<file path="config.mk">
export PLATFORM = asap7
export DESIGN_NAME = counter_updown_mod_prescale_flat
export DESIGN_NICKNAME = d
export VERILOG_FILES = /design/src/rtl/counter_updown_mod_prescale_if.sv /design/src/rtl/counter_updown_mod_prescale.sv /design/src/flat_wrapper.sv
export SDC_FILE = /design/constraint.sdc
export NUM_CORES = 1
export LEC_CHECK = 0
export ABC_AREA = 1
export BUFFER_PORTS_ARGS = -buffer_cell BUFx2_ASAP7_75t_R
export CAP_MARGIN = 20
export CORE_MARGIN = 1.2
export CORE_UTILIZATION = 49
export CORNER = WC
export DETAILED_ROUTE_END_ITERATION = 10
export GPL_TIMING_DRIVEN = 0
export PLACE_DENSITY = 0.74
export SLEW_MARGIN = 20
export SYNTH_ARGS = -nofsm -noshare
export SYNTH_HDL_FRONTEND = slang
export SYNTH_SLANG_ARGS = --single-unit
</file>
<file path="constraint.sdc">
# times in ps, capacitances in fF
create_clock -name i_clock -period 1180 [get_ports i_clock]
set_input_delay 177 -clock i_clock [delete_from_list [all_inputs] [get_ports i_clock]]
set_output_delay 177 -clock i_clock [all_outputs]
set_load 10 [all_outputs]
</file>
<file path="src/rtl/counter_updown_mod_prescale_if.sv">
// Control and status bundle for the up/down modulo counter.
// The counter owns q/terminal_count/wrap; everything else is driven by its user.
interface counter_updown_mod_prescale_if #(
  parameter int WIDTH = 8
);
  logic             enable;
  logic             up;
  logic             saturate;
  logic             load;
  logic [WIDTH-1:0] load_value;
  logic [WIDTH-1:0] q;
  logic             terminal_count;
  logic             wrap;

  modport master (
    output enable, up, saturate, load, load_value,
    input  q, terminal_count, wrap
  );

  modport slave (
    input  enable, up, saturate, load, load_value,
    output q, terminal_count, wrap
  );
endinterface

</file>
<file path="src/rtl/counter_updown_mod_prescale.sv">
// Up/down modulo counter with a clock-enable prescaler, parallel load,
// wrap-or-saturate limit handling, terminal-count and one-cycle wrap flags.
module counter_updown_mod_prescale #(
  parameter int     WIDTH    = 8,
  parameter longint MODULUS  = 256,
  parameter int     PRESCALE = 1
) (
  input  logic                          i_clock,
  input  logic                          i_clear_n,
  counter_updown_mod_prescale_if.slave  bus
);

  localparam int PW = (PRESCALE > 1) ? $clog2(PRESCALE) : 1;
  // Limit held one bit wider so MODULUS == 2**WIDTH is represented exactly.
  localparam logic [WIDTH:0] MOD_M1 = (WIDTH + 1)'(MODULUS - 1);
  localparam logic [PW-1:0]  P_LAST = PW'(PRESCALE - 1);

  logic [WIDTH-1:0] r_q;
  logic [PW-1:0]    r_p;
  logic             r_wrap;

  logic [WIDTH-1:0] w_q_next;
  logic [PW-1:0]    w_p_next;
  logic             w_wrap_next;
  logic             w_step;
  logic             w_at_top;
  logic             w_at_zero;
  logic [WIDTH-1:0] w_load_clamped;

  assign w_step    = (r_p == P_LAST);
  assign w_at_top  = ({1'b0, r_q} == MOD_M1);
  assign w_at_zero = (r_q == '0);

  assign w_load_clamped = ({1'b0, bus.load_value} > MOD_M1) ? MOD_M1[WIDTH-1:0]
                                                            : bus.load_value;

  always_comb begin
    w_q_next    = r_q;
    w_p_next    = r_p;
    w_wrap_next = 1'b0;
    if (bus.load) begin
      w_q_next = w_load_clamped;
      w_p_next = '0;
    end else if (bus.enable) begin
      w_p_next = w_step ? '0 : r_p + PW'(1);
      if (w_step) begin
        if (bus.up) begin
          if (!w_at_top) begin
            w_q_next = r_q + WIDTH'(1);
          end else if (!bus.saturate) begin
            w_q_next    = '0;
            w_wrap_next = 1'b1;
          end
        end else begin
          if (!w_at_zero) begin
            w_q_next = r_q - WIDTH'(1);
          end else if (!bus.saturate) begin
            w_q_next    = MOD_M1[WIDTH-1:0];
            w_wrap_next = 1'b1;
          end
        end
      end
    end
  end

  always_ff @(posedge i_clock or negedge i_clear_n) begin
    if (!i_clear_n) begin
      r_q    <= '0;
      r_p    <= '0;
      r_wrap <= 1'b0;
    end else begin
      r_q    <= w_q_next;
      r_p    <= w_p_next;
      r_wrap <= w_wrap_next;
    end
  end

  assign bus.q              = r_q;
  assign bus.wrap           = r_wrap;
  assign bus.terminal_count = bus.up ? w_at_top : w_at_zero;

endmodule

</file>
<file path="src/flat_wrapper.sv">
// flat-port wrapper written by rule: the top's interface ports become plain ports
module counter_updown_mod_prescale_flat 
#(
  parameter int     WIDTH    = 8,
  parameter longint MODULUS  = 256,
  parameter int     PRESCALE = 1
)
  (i_clock, i_clear_n, bus_enable, bus_up, bus_saturate, bus_load, bus_load_value, bus_q, bus_terminal_count, bus_wrap);
  counter_updown_mod_prescale_if #(.WIDTH(WIDTH)) bus_i ();
  input  logic i_clock;
  input  logic i_clear_n;
  input wire logic [$bits(bus_i.enable)-1:0] bus_enable;
  input wire logic [$bits(bus_i.up)-1:0] bus_up;
  input wire logic [$bits(bus_i.saturate)-1:0] bus_saturate;
  input wire logic [$bits(bus_i.load)-1:0] bus_load;
  input wire logic [$bits(bus_i.load_value)-1:0] bus_load_value;
  output wire logic [$bits(bus_i.q)-1:0] bus_q;
  output wire logic [$bits(bus_i.terminal_count)-1:0] bus_terminal_count;
  output wire logic [$bits(bus_i.wrap)-1:0] bus_wrap;
  assign bus_i.enable = bus_enable;
  assign bus_i.up = bus_up;
  assign bus_i.saturate = bus_saturate;
  assign bus_i.load = bus_load;
  assign bus_i.load_value = bus_load_value;
  assign bus_q = bus_i.q;
  assign bus_terminal_count = bus_i.terminal_count;
  assign bus_wrap = bus_i.wrap;
  counter_updown_mod_prescale #(.WIDTH(WIDTH), .MODULUS(MODULUS), .PRESCALE(PRESCALE)) u_core (.i_clock(i_clock), .i_clear_n(i_clear_n), .bus(bus_i));
endmodule
</file>
==> metrics.txt, run 1 <==
gpl congestion=0.4614; worst-path fanout max=6; hold path depth=1; min cycle time layout=603.2 ps; worst r2r dst=u_core.bus.q[2]; Die X-Extent=8.045 um; Hold Slack=107.5 ps; CTS tree=done; Slew HR=0.6552; Syn Area/Cell=0.1220 um^2; Layout Nets=176; DR vias/cell=5.433; Hold EP=u_core.bus.q[1]; Routed Antenna Nets=0; port buffer count=21; Total GRT Usage=0.05569; Worst-path clk slew=29 ps; FILL cells=192; most common cell after layout, fill and taps aside=BUFx2; flop2flop setup slack=735 ps; outcome=completed; Comb pwr share=0.593; crit end category=output pin; register area share after synthesis=0.2185; synth warn=1; post-synth top area share=0.2185; Crit. Startpoint=u_core.bus.q[0]; detailed-route wire length=273 um; CTS resizes=0; 1st-iter DRT viols=13; worst r2r path cells=8; drt wl/cell=1.358 um; final setup TNS=0 ps; critical path class=reg -> out; largest net degree at the start of global routing=11; Final Max Slew Viols=0; H-Tree Depth=1; Max Fclk=1658 MHz; CP max stage delay=131 ps; post-route cell area=18.95 um^2; Clk pwr share=0.163; # clock sinks=9; first-pass GRT wire length=486 um; critical path arrival=426 ps; Setup crit start kind=flop; r2r startpoint=u_core.bus.q[0]; DP HPWL=231.6 um; crit path max-delay cell type=DFFASRHQNx1; cts hold-fix bufs=0; FP Rows=20; postcts setup bufs=0; cells along the critical path=NOR2x2, NAND2x2, NOR2x2, NAND2x2, NAND2x1, BUFx2; DRC viols=0; MaxCap Viol Count=0; floorplan core area=30.03 um^2; Worst Min Path Start=u_core.bus.q[1]; via count=1,092; CTS root buf=BUFx2; largest cells by area after synthesis=DFFASRHQNx1 (22%), OAI21x1 (13%), NAND2x2 (10%), NAND2x1 (8.4%), AOI21x1 (6.0%); Worst EP required=1003 ps; Int Pwr=0.01597 mW; CTS buffer count=3; share of layout cells above drive strength 1=0.3975; synth unique cells=25; height of the die=8.045 um; DIE AREA=64.72 um^2; peak supply drop=1.060 mV; io pins=24; RSZ-0062 raised after global routing=false; sequential power share=0.243; final period utilization=0.5112; drt pass-1 iters=2; Setup Slack @ Placement=638.4 ps; setup violators final=0; clock skew=3.885 ps; NetSw=0.01623 mW; final setup margin=576.8 ps; Min-Delay Path Class=reg -> reg; Area Growth Syn to Fin=21.38%; Skew-Pair Late Insertion Delay=58 ps; starting density of the core=0.5199; area of placed instances=18.66 um^2; area leader, netlist=DFFASRHQNx1; FF+latch count, synth=9; clock buffer depth=2; Leak Pwr=175.9 nW; most frequent cells in the layout=BUFx2 (27), OAI21x1 (17), NAND2x1 (15); worst-margin pin slew=110.3 ps; Sw Ratio=0.5012; Diodes inserted=0; Fin. Hold Viols=0; Post-Syn Area=15.62 um^2; vias in the first global route=1,112; Power Density=1708 mW/mm^2; Cells after Synth=128; total grt overflow=0
[cell families (layout without fill, tap and decap cells)]
| family | count (synthesis) | count (layout) | synth area share |
|---|---|---|---|
| AO/OA/AOI/OAI | 34 | 34 | 0.2437 |
| XOR/XNOR | 2 | 2 | 0.02054 |
| buffers and inverters | 25 | 50 | 0.1102 |
| flip-flops | 9 | 9 | 0.2185 |
| other | 1 | 9 | 0.002801 |
| AND/OR/NAND/NOR | 57 | 57 | 0.4043 |
[area by class of cell]
cell class / count / area [um^2] / share of cell area
repair buffers: 21 / 1.531 / 0.08077
clock buffers: 4 / 0.2916 / 0.01538
plain buffers: 8 / 0.9040 / 0.04769
inverters: 17 / 0.8165 / 0.04308
flip-flops and latches: 9 / 3.412 / 0.1800
tie cells: 9 / 0.3937 / 0.02077
multi-input cells: 93 / 10.44 / 0.5508
well taps: 40 / 1.166 / 0.06154
[sequential cells by signal (all words and copies together), names as in the netlist]
name,count
u_core.bus.wrap,1
u_core.bus.q,8
[per-stage QoR]
step / instances / total power [mW] / utilization
finish: 201 / 0.03238 / 0.6311
global route: 201 / 0.03379 / 0.6311
CTS: 201 / 0.03257 / 0.6311
detailed placement: 197 / 0.02735 / 0.6214
global placement: 197 / 0.02705 / 0.6214
floorplan: 136 / 0.02450 / -
[cells in the mapped netlist]
cell         count
OR2x2            1
OA21x2           3
AO21x1           5
NOR2x2           4
BUFx6f           1
NAND2x2         11
AND2x2           5
INVx1           12
OR3x1            3
INVx2            5
AOI21x1          8
OAI21x1         17
XOR2x2           2
NAND2x1         15
DFFASRHQNx1      9
BUFx12f          1
NOR3x1           2
BUFx2            2
OAI22x1          1
BUFx3            4
TIEHIx1          1
NAND3x1          4
AND3x1           1
NOR2x1          10
AND4x1           1
[metal layers]
metal / routed length (um) / global-route usage
M2: 105 / 0.1251
M3: 131 / 0.1086
M4: 24 / 0.01550
M5: 12 / 0.02222
M6: 0 / 0
M7: 0 / 0
[power groups by stage]
stage	registers, mW	logic, mW	clock network (mW)
6_report	0.00787	0.0192	0.00529
5_1_grt	0.00795	0.0201	0.00570
4_1_cts	0.00789	0.0194	0.00532
3_5_place_dp	0.00802	0.0193	0
3_3_place_gp	0.00799	0.0191	0
2_1_floorplan	0.00791	0.0166	0
[worst max-delay path, delay by kind of cell (launching register included)]
family | cells | cell delay [ps]
AND/OR/NAND/NOR | 5 | 178
buffers and inverters | 1 | 57
flip-flops | 1 | 131
[how the worst max path moves through the flow]
stage                              end  slack, ps  depth (start not counted)
floorplan           bus_terminal_count        651                          4
global placement    bus_terminal_count        637                          5
detailed placement  bus_terminal_count        638                          5
CTS                 bus_terminal_count        576                          6
global route        bus_terminal_count        557                          6
finish              bus_terminal_count        577                          6
No activity file was read; power rests on OpenSTA's default activity.
==> run 2: changes to the inputs <==
--- a/config.mk
+++ b/config.mk
@@ -13,7 +13,7 @@
 export CORNER = WC
 export DETAILED_ROUTE_END_ITERATION = 10
 export GPL_TIMING_DRIVEN = 0
-export PLACE_DENSITY = 0.74
+export PLACE_DENSITY = 0.77
 export SLEW_MARGIN = 20
 export SYNTH_ARGS = -nofsm -noshare
 export SYNTH_HDL_FRONTEND = slang
==> constraint.sdc (replaced) <==
# times in ps, capacitances in fF
create_clock -name i_clock -period 530 [get_ports i_clock]
set_input_delay 79.5 -clock i_clock [delete_from_list [all_inputs] [get_ports i_clock]]
set_output_delay 79.5 -clock i_clock [all_outputs]
set_load 10 [all_outputs]
==> metrics.txt, run 2 (synthesis results as in run 1) <==
CTS buffer count=3 (unchanged); # placed instances=197 (unchanged); Leak Pwr=175.9 nW (unchanged); DP HPWL=243.5 um (+5.1%); Setup crit start kind=flop; first-pass GRT wire length=505 um (+3.9%); starting density of the core=0.5199 (unchanged); final setup TNS=0 ps (unchanged); CTS root buf=BUFx2; Die X-Extent=8.045 um (unchanged); Min-Delay Path Class=in -> async; Worst-path clk slew=29 ps (about the same); port buffer count=21 (unchanged); setup violators final=0 (unchanged); gpl congestion=0.4591 (-0.50%); detailed-route wire length=289 um (+5.9%); Area Growth Syn to Fin=21.38% (unchanged); worst-path fanout max=6 (unchanged); flip-flop count of the largest register after layout=8 (unchanged); Final Non-Filler Cells=201 (unchanged); largest net degree at the start of global routing=11 (unchanged); critical path class=reg -> out; most frequent cells in the layout=BUFx2 (27), OAI21x1 (17), NAND2x1 (15); Total GRT Usage=0.06021 (+0.004520); CTS resizes=0 (unchanged); drt wl/cell=1.438 um (+5.9%); cts hold-fix bufs=0 (unchanged); Skew-Pair Late Insertion Delay=59 ps (about the same); FP Rows=20 (unchanged); # clock sinks=9 (unchanged); flop2flop setup slack=86 ps (-649 ps); share of layout cells above drive strength 1=0.3975 (unchanged); clock skew=4.164 ps (+0.2787 ps); via count=1,127 (+3.2%); Final Max Slew Viols=0 (unchanged); final core occ=0.6311 (unchanged); Slew HR=0.6591 (+0.003953); Max Fclk=1986 MHz; most common cell after layout, fill and taps aside=BUFx2; Power, Total=0.07196 mW (+120%); FILL cells=165 (-14%); Worst EP required=451 ps (-552 ps); height of the die=8.045 um (unchanged); MaxCap Viol Count=0 (unchanged); Layout Nets=176 (unchanged); final period utilization=0.9501; 1st-iter DRT viols=7 (-6); Fin. Hold Viols=0 (unchanged); worst-margin pin slew=109.1 ps (-1.265 ps); H-Tree Depth=1 (unchanged); DIE AREA=64.72 um^2 (unchanged); vias in the first global route=1,173 (+5.5%); Routed Antenna Nets=0 (unchanged); crit end category=output pin; io pins=24 (unchanged); peak supply drop=2.414 mV (+130%); floorplan core area=30.03 um^2 (unchanged); RSZ-0062 raised after global routing=false; critical path arrival=424 ps (-2 ps); Diodes inserted=0 (unchanged); clock buffer depth=2 (unchanged); postcts setup bufs=0 (unchanged); CTS tree=done; Hold Slack=17.52 ps (-90.00 ps); DRC viols=0 (unchanged); Power Density=3797 mW/mm^2 (+120%); outcome=completed; DR vias/cell=5.607 (+3.2%); min cycle time layout=503.5 ps; total grt overflow=0 (unchanged); drt pass-1 iters=2 (unchanged)
run 2: cell counts in the layout (fill, tap and decap cells not counted):
No cell type changed its count.
run 2: cell type report:
cell class / instances / area [um^2] / area share
multi-input cells: 93 / 10.44 / 0.5508
flip-flops and latches: 9 / 3.412 / 0.1800
repair buffers: 21 / 1.531 / 0.08077
well taps: 40 / 1.166 / 0.06154
plain buffers: 8 / 0.9040 / 0.04769
inverters: 17 / 0.8165 / 0.04308
tie cells: 9 / 0.3937 / 0.02077
clock buffers: 4 / 0.2916 / 0.01538
run 2: path summary, 6_finish.rpt:
kind,from,end,depth (start not counted)
max,u_core.bus.q[0],bus_terminal_count,6
min,i_clear_n,u_core.bus.q[5],1
max reg2reg,u_core.bus.q[0],u_core.bus.q[2],8
min reg2reg,u_core.bus.q[1],u_core.bus.q[1],1
max in group asynchronous,i_clear_n,u_core.bus.q[3],1
min in group i_clock,bus_load_value[3],u_core.bus.q[3],3
run 2: stage by stage:
stage | area (um^2) | setup slack, ps
after floorplan | 15.97 | 99.63
after global placement | 18.66 | 89.91
after detailed placement | 18.66 | 82.57
after CTS | 18.95 | 23.59
after global routing | 18.95 | 2.415
final | 18.95 | 26.46
run 2: power breakdown:
part | switching (mW) | internal [mW]
combinational | 0.0282 | 0.0145
clock | 0.00569 | 0.00593
sequential | 0.00234 | 0.0152
total | 0.0362 | 0.0356
run 2: critical path, stage by stage, from the launching register on:
cell,delay [ps]
DFFASRHQNx1,130
NOR2x2,60
NAND2x2,47
NOR2x2,29
NAND2x2,22
NAND2x1,18
BUFx2,57
run 2: per-layer routing:
metal | wire (um) | global-route usage
M4 | 26 | 0.01302
M3 | 141 | 0.1172
M6 | 0 | 0
M7 | 0 | 0
M5 | 18 | 0.04000
M2 | 103 | 0.1250
==> run 3: changes to the inputs <==
--- a/config.mk
+++ b/config.mk
@@ -13,7 +13,7 @@
 export CORNER = WC
 export DETAILED_ROUTE_END_ITERATION = 10
 export GPL_TIMING_DRIVEN = 0
-export PLACE_DENSITY = 0.77
+export PLACE_DENSITY = 0.76
 export SLEW_MARGIN = 20
 export SYNTH_ARGS = -nofsm -noshare
 export SYNTH_HDL_FRONTEND = slang
==> metrics.txt, run 3 (synthesis results as in run 1) <==
first-pass GRT wire length=494 um (-2.2%); crit path max-delay cell type=DFFASRHQNx1; final core occ=0.6311 (unchanged); # clock sinks=9 (unchanged); drt pass-1 iters=2 (unchanged); CP max stage delay=132 ps (+2 ps); postcts setup bufs=0 (unchanged); area of placed instances=18.66 um^2 (unchanged); Clk pwr share=0.166 (+0.004); Setup Slack @ Placement=82.19 ps (-0.3798 ps); via count=1,127 (unchanged); vias in the first global route=1,123 (-4.3%); total grt overflow=0 (unchanged); Worst EP required=451 ps (about the same); peak supply drop=2.067 mV (-14%); crit end category=output pin; floorplan core area=30.03 um^2 (unchanged); Min-Delay Path Class=in -> async; Area Growth Syn to Fin=21.38% (unchanged); CTS resizes=0 (unchanged); Max Fclk=1973 MHz (-0.66%); largest net degree at the start of global routing=11 (unchanged); final period utilization=0.9564 (+0.006343); M4 wire len=22 um (-15%); Die X-Extent=8.045 um (unchanged); NetSw=0.03644 mW (+0.64%); height of the die=8.045 um (unchanged); drt wl/cell=1.408 um (-2.1%); worst-margin pin slew=110.5 ps (+1.444 ps); Sw Ratio=0.5049 (+0.001653); Slew HR=0.6546 (-0.004512); DR vias/cell=5.607 (unchanged); Comb pwr share=0.591 (-0.004); Layout Nets=176 (unchanged); sequential power share=0.243 (about the same); DP HPWL=232.4 um (-4.6%); critical path arrival=427 ps (+3 ps); Power, Total=0.07218 mW (+0.31%); Total GRT Usage=0.05677 (-0.003440); clock skew=3.330 ps (-0.8338 ps); FP Rows=20 (unchanged); Diodes inserted=0 (unchanged); M2 Routed Length=106 um (+2.9%); M3 wire len=140 um (-0.71%); Int Pwr=0.03556 mW (about the same); MaxCap Viol Count=0 (unchanged); Setup crit start kind=flop; Hold Slack=19.14 ps (+1.620 ps); outcome=completed; min cycle time layout=506.9 ps (+3.362 ps); Final Non-Filler Cells=201 (unchanged); starting density of the core=0.5199 (unchanged); cells along the critical path=NOR2x2, NAND2x2, NOR2x2, NAND2x2, NAND2x1, BUFx2; DRC viols=0 (unchanged); 1st-iter DRT viols=15 (+8); CTS root buf=BUFx2; Power Density=3808 mW/mm^2 (+0.31%); H-Tree Depth=1 (unchanged); setup violators final=0 (unchanged); gpl congestion=0.4602 (+0.24%); port buffer count=21 (unchanged); RSZ-0062 raised after global routing=false; Fin. Hold Viols=0 (unchanged); cts hold-fix bufs=0 (unchanged); most frequent cells in the layout=BUFx2 (27), OAI21x1 (17), NAND2x1 (15); final setup margin=23.10 ps (-3.362 ps); clock buffer depth=2 (unchanged); Skew-Pair Late Insertion Delay=57 ps (about the same); # placed instances=197 (unchanged); detailed-route wire length=283 um (-2.1%); CTS buffer count=3 (unchanged); DIE AREA=64.72 um^2 (unchanged); worst-path fanout max=6 (unchanged); Final Max Slew Viols=0 (unchanged); post-route cell area=18.95 um^2 (unchanged); most common cell after layout, fill and taps aside=BUFx2; final setup TNS=0 ps (unchanged); Leak Pwr=175.9 nW (unchanged); CTS tree=done; share of layout cells above drive strength 1=0.3975 (unchanged); flip-flop count of the largest register after layout=8 (unchanged); io pins=24 (unchanged); Routed Antenna Nets=0 (unchanged); Worst-path clk slew=31 ps (+2 ps); critical path class=reg -> out
run 3: cell counts in the layout (fill, tap and decap cells not counted):
Identical to the previous run, type by type.
run 3: critical path: cells and delay by family, from the launching register on:
family | cells | cell delay [ps]
simple gates | 5 | 178
buf+inv | 1 | 57
flops | 1 | 132
run 3: path summary, 6_finish.rpt:
path | endpoint | cells after the start | slack [ps] | from
max reg2reg | u_core.bus.q[2] | 8 | 85 | u_core.bus.q[0]
max | bus_terminal_count | 6 | 23 | u_core.bus.q[0]
min reg2reg | u_core.bus.q[1] | 1 | 107 | u_core.bus.q[1]
max in group asynchronous | u_core.bus.wrap | 1 | 489 | i_clear_n
min | u_core.bus.q[6] | 1 | 19 | i_clear_n
min in group i_clock | u_core.bus.wrap | 2 | 51 | bus_enable
run 3: power by group through the flow:
stage / clock, mW / combinational [mW] / sequential, mW
2_1_floorplan: 0 / 0.0368 / 0.0176
3_3_place_gp: 0 / 0.0422 / 0.0178
3_5_place_dp: 0 / 0.0428 / 0.0179
4_1_cts: 0.0120 / 0.0428 / 0.0176
5_1_grt: 0.0128 / 0.0447 / 0.0177
6_report: 0.0120 / 0.0427 / 0.0175
run 3: per-layer routing:
metal  vias up  global-route usage  share of wire
M7           -                   0              0
M6           0                   0              0
M5           0             0.02603          0.046
M4          10             0.01054          0.078
M3          46              0.1134           0.49
M2         610              0.1262           0.37
M1         461                   -              -
run 3: area by class of cell:
type	instances	area, um^2
fillers	172	11.08
multi-input cells	93	10.44
repair buffers	21	1.531
inverters	17	0.8165
plain buffers	8	0.9040
flip-flops and latches	9	3.412
tie cells	9	0.3937
well taps	40	1.166
clock buffers	4	0.2916
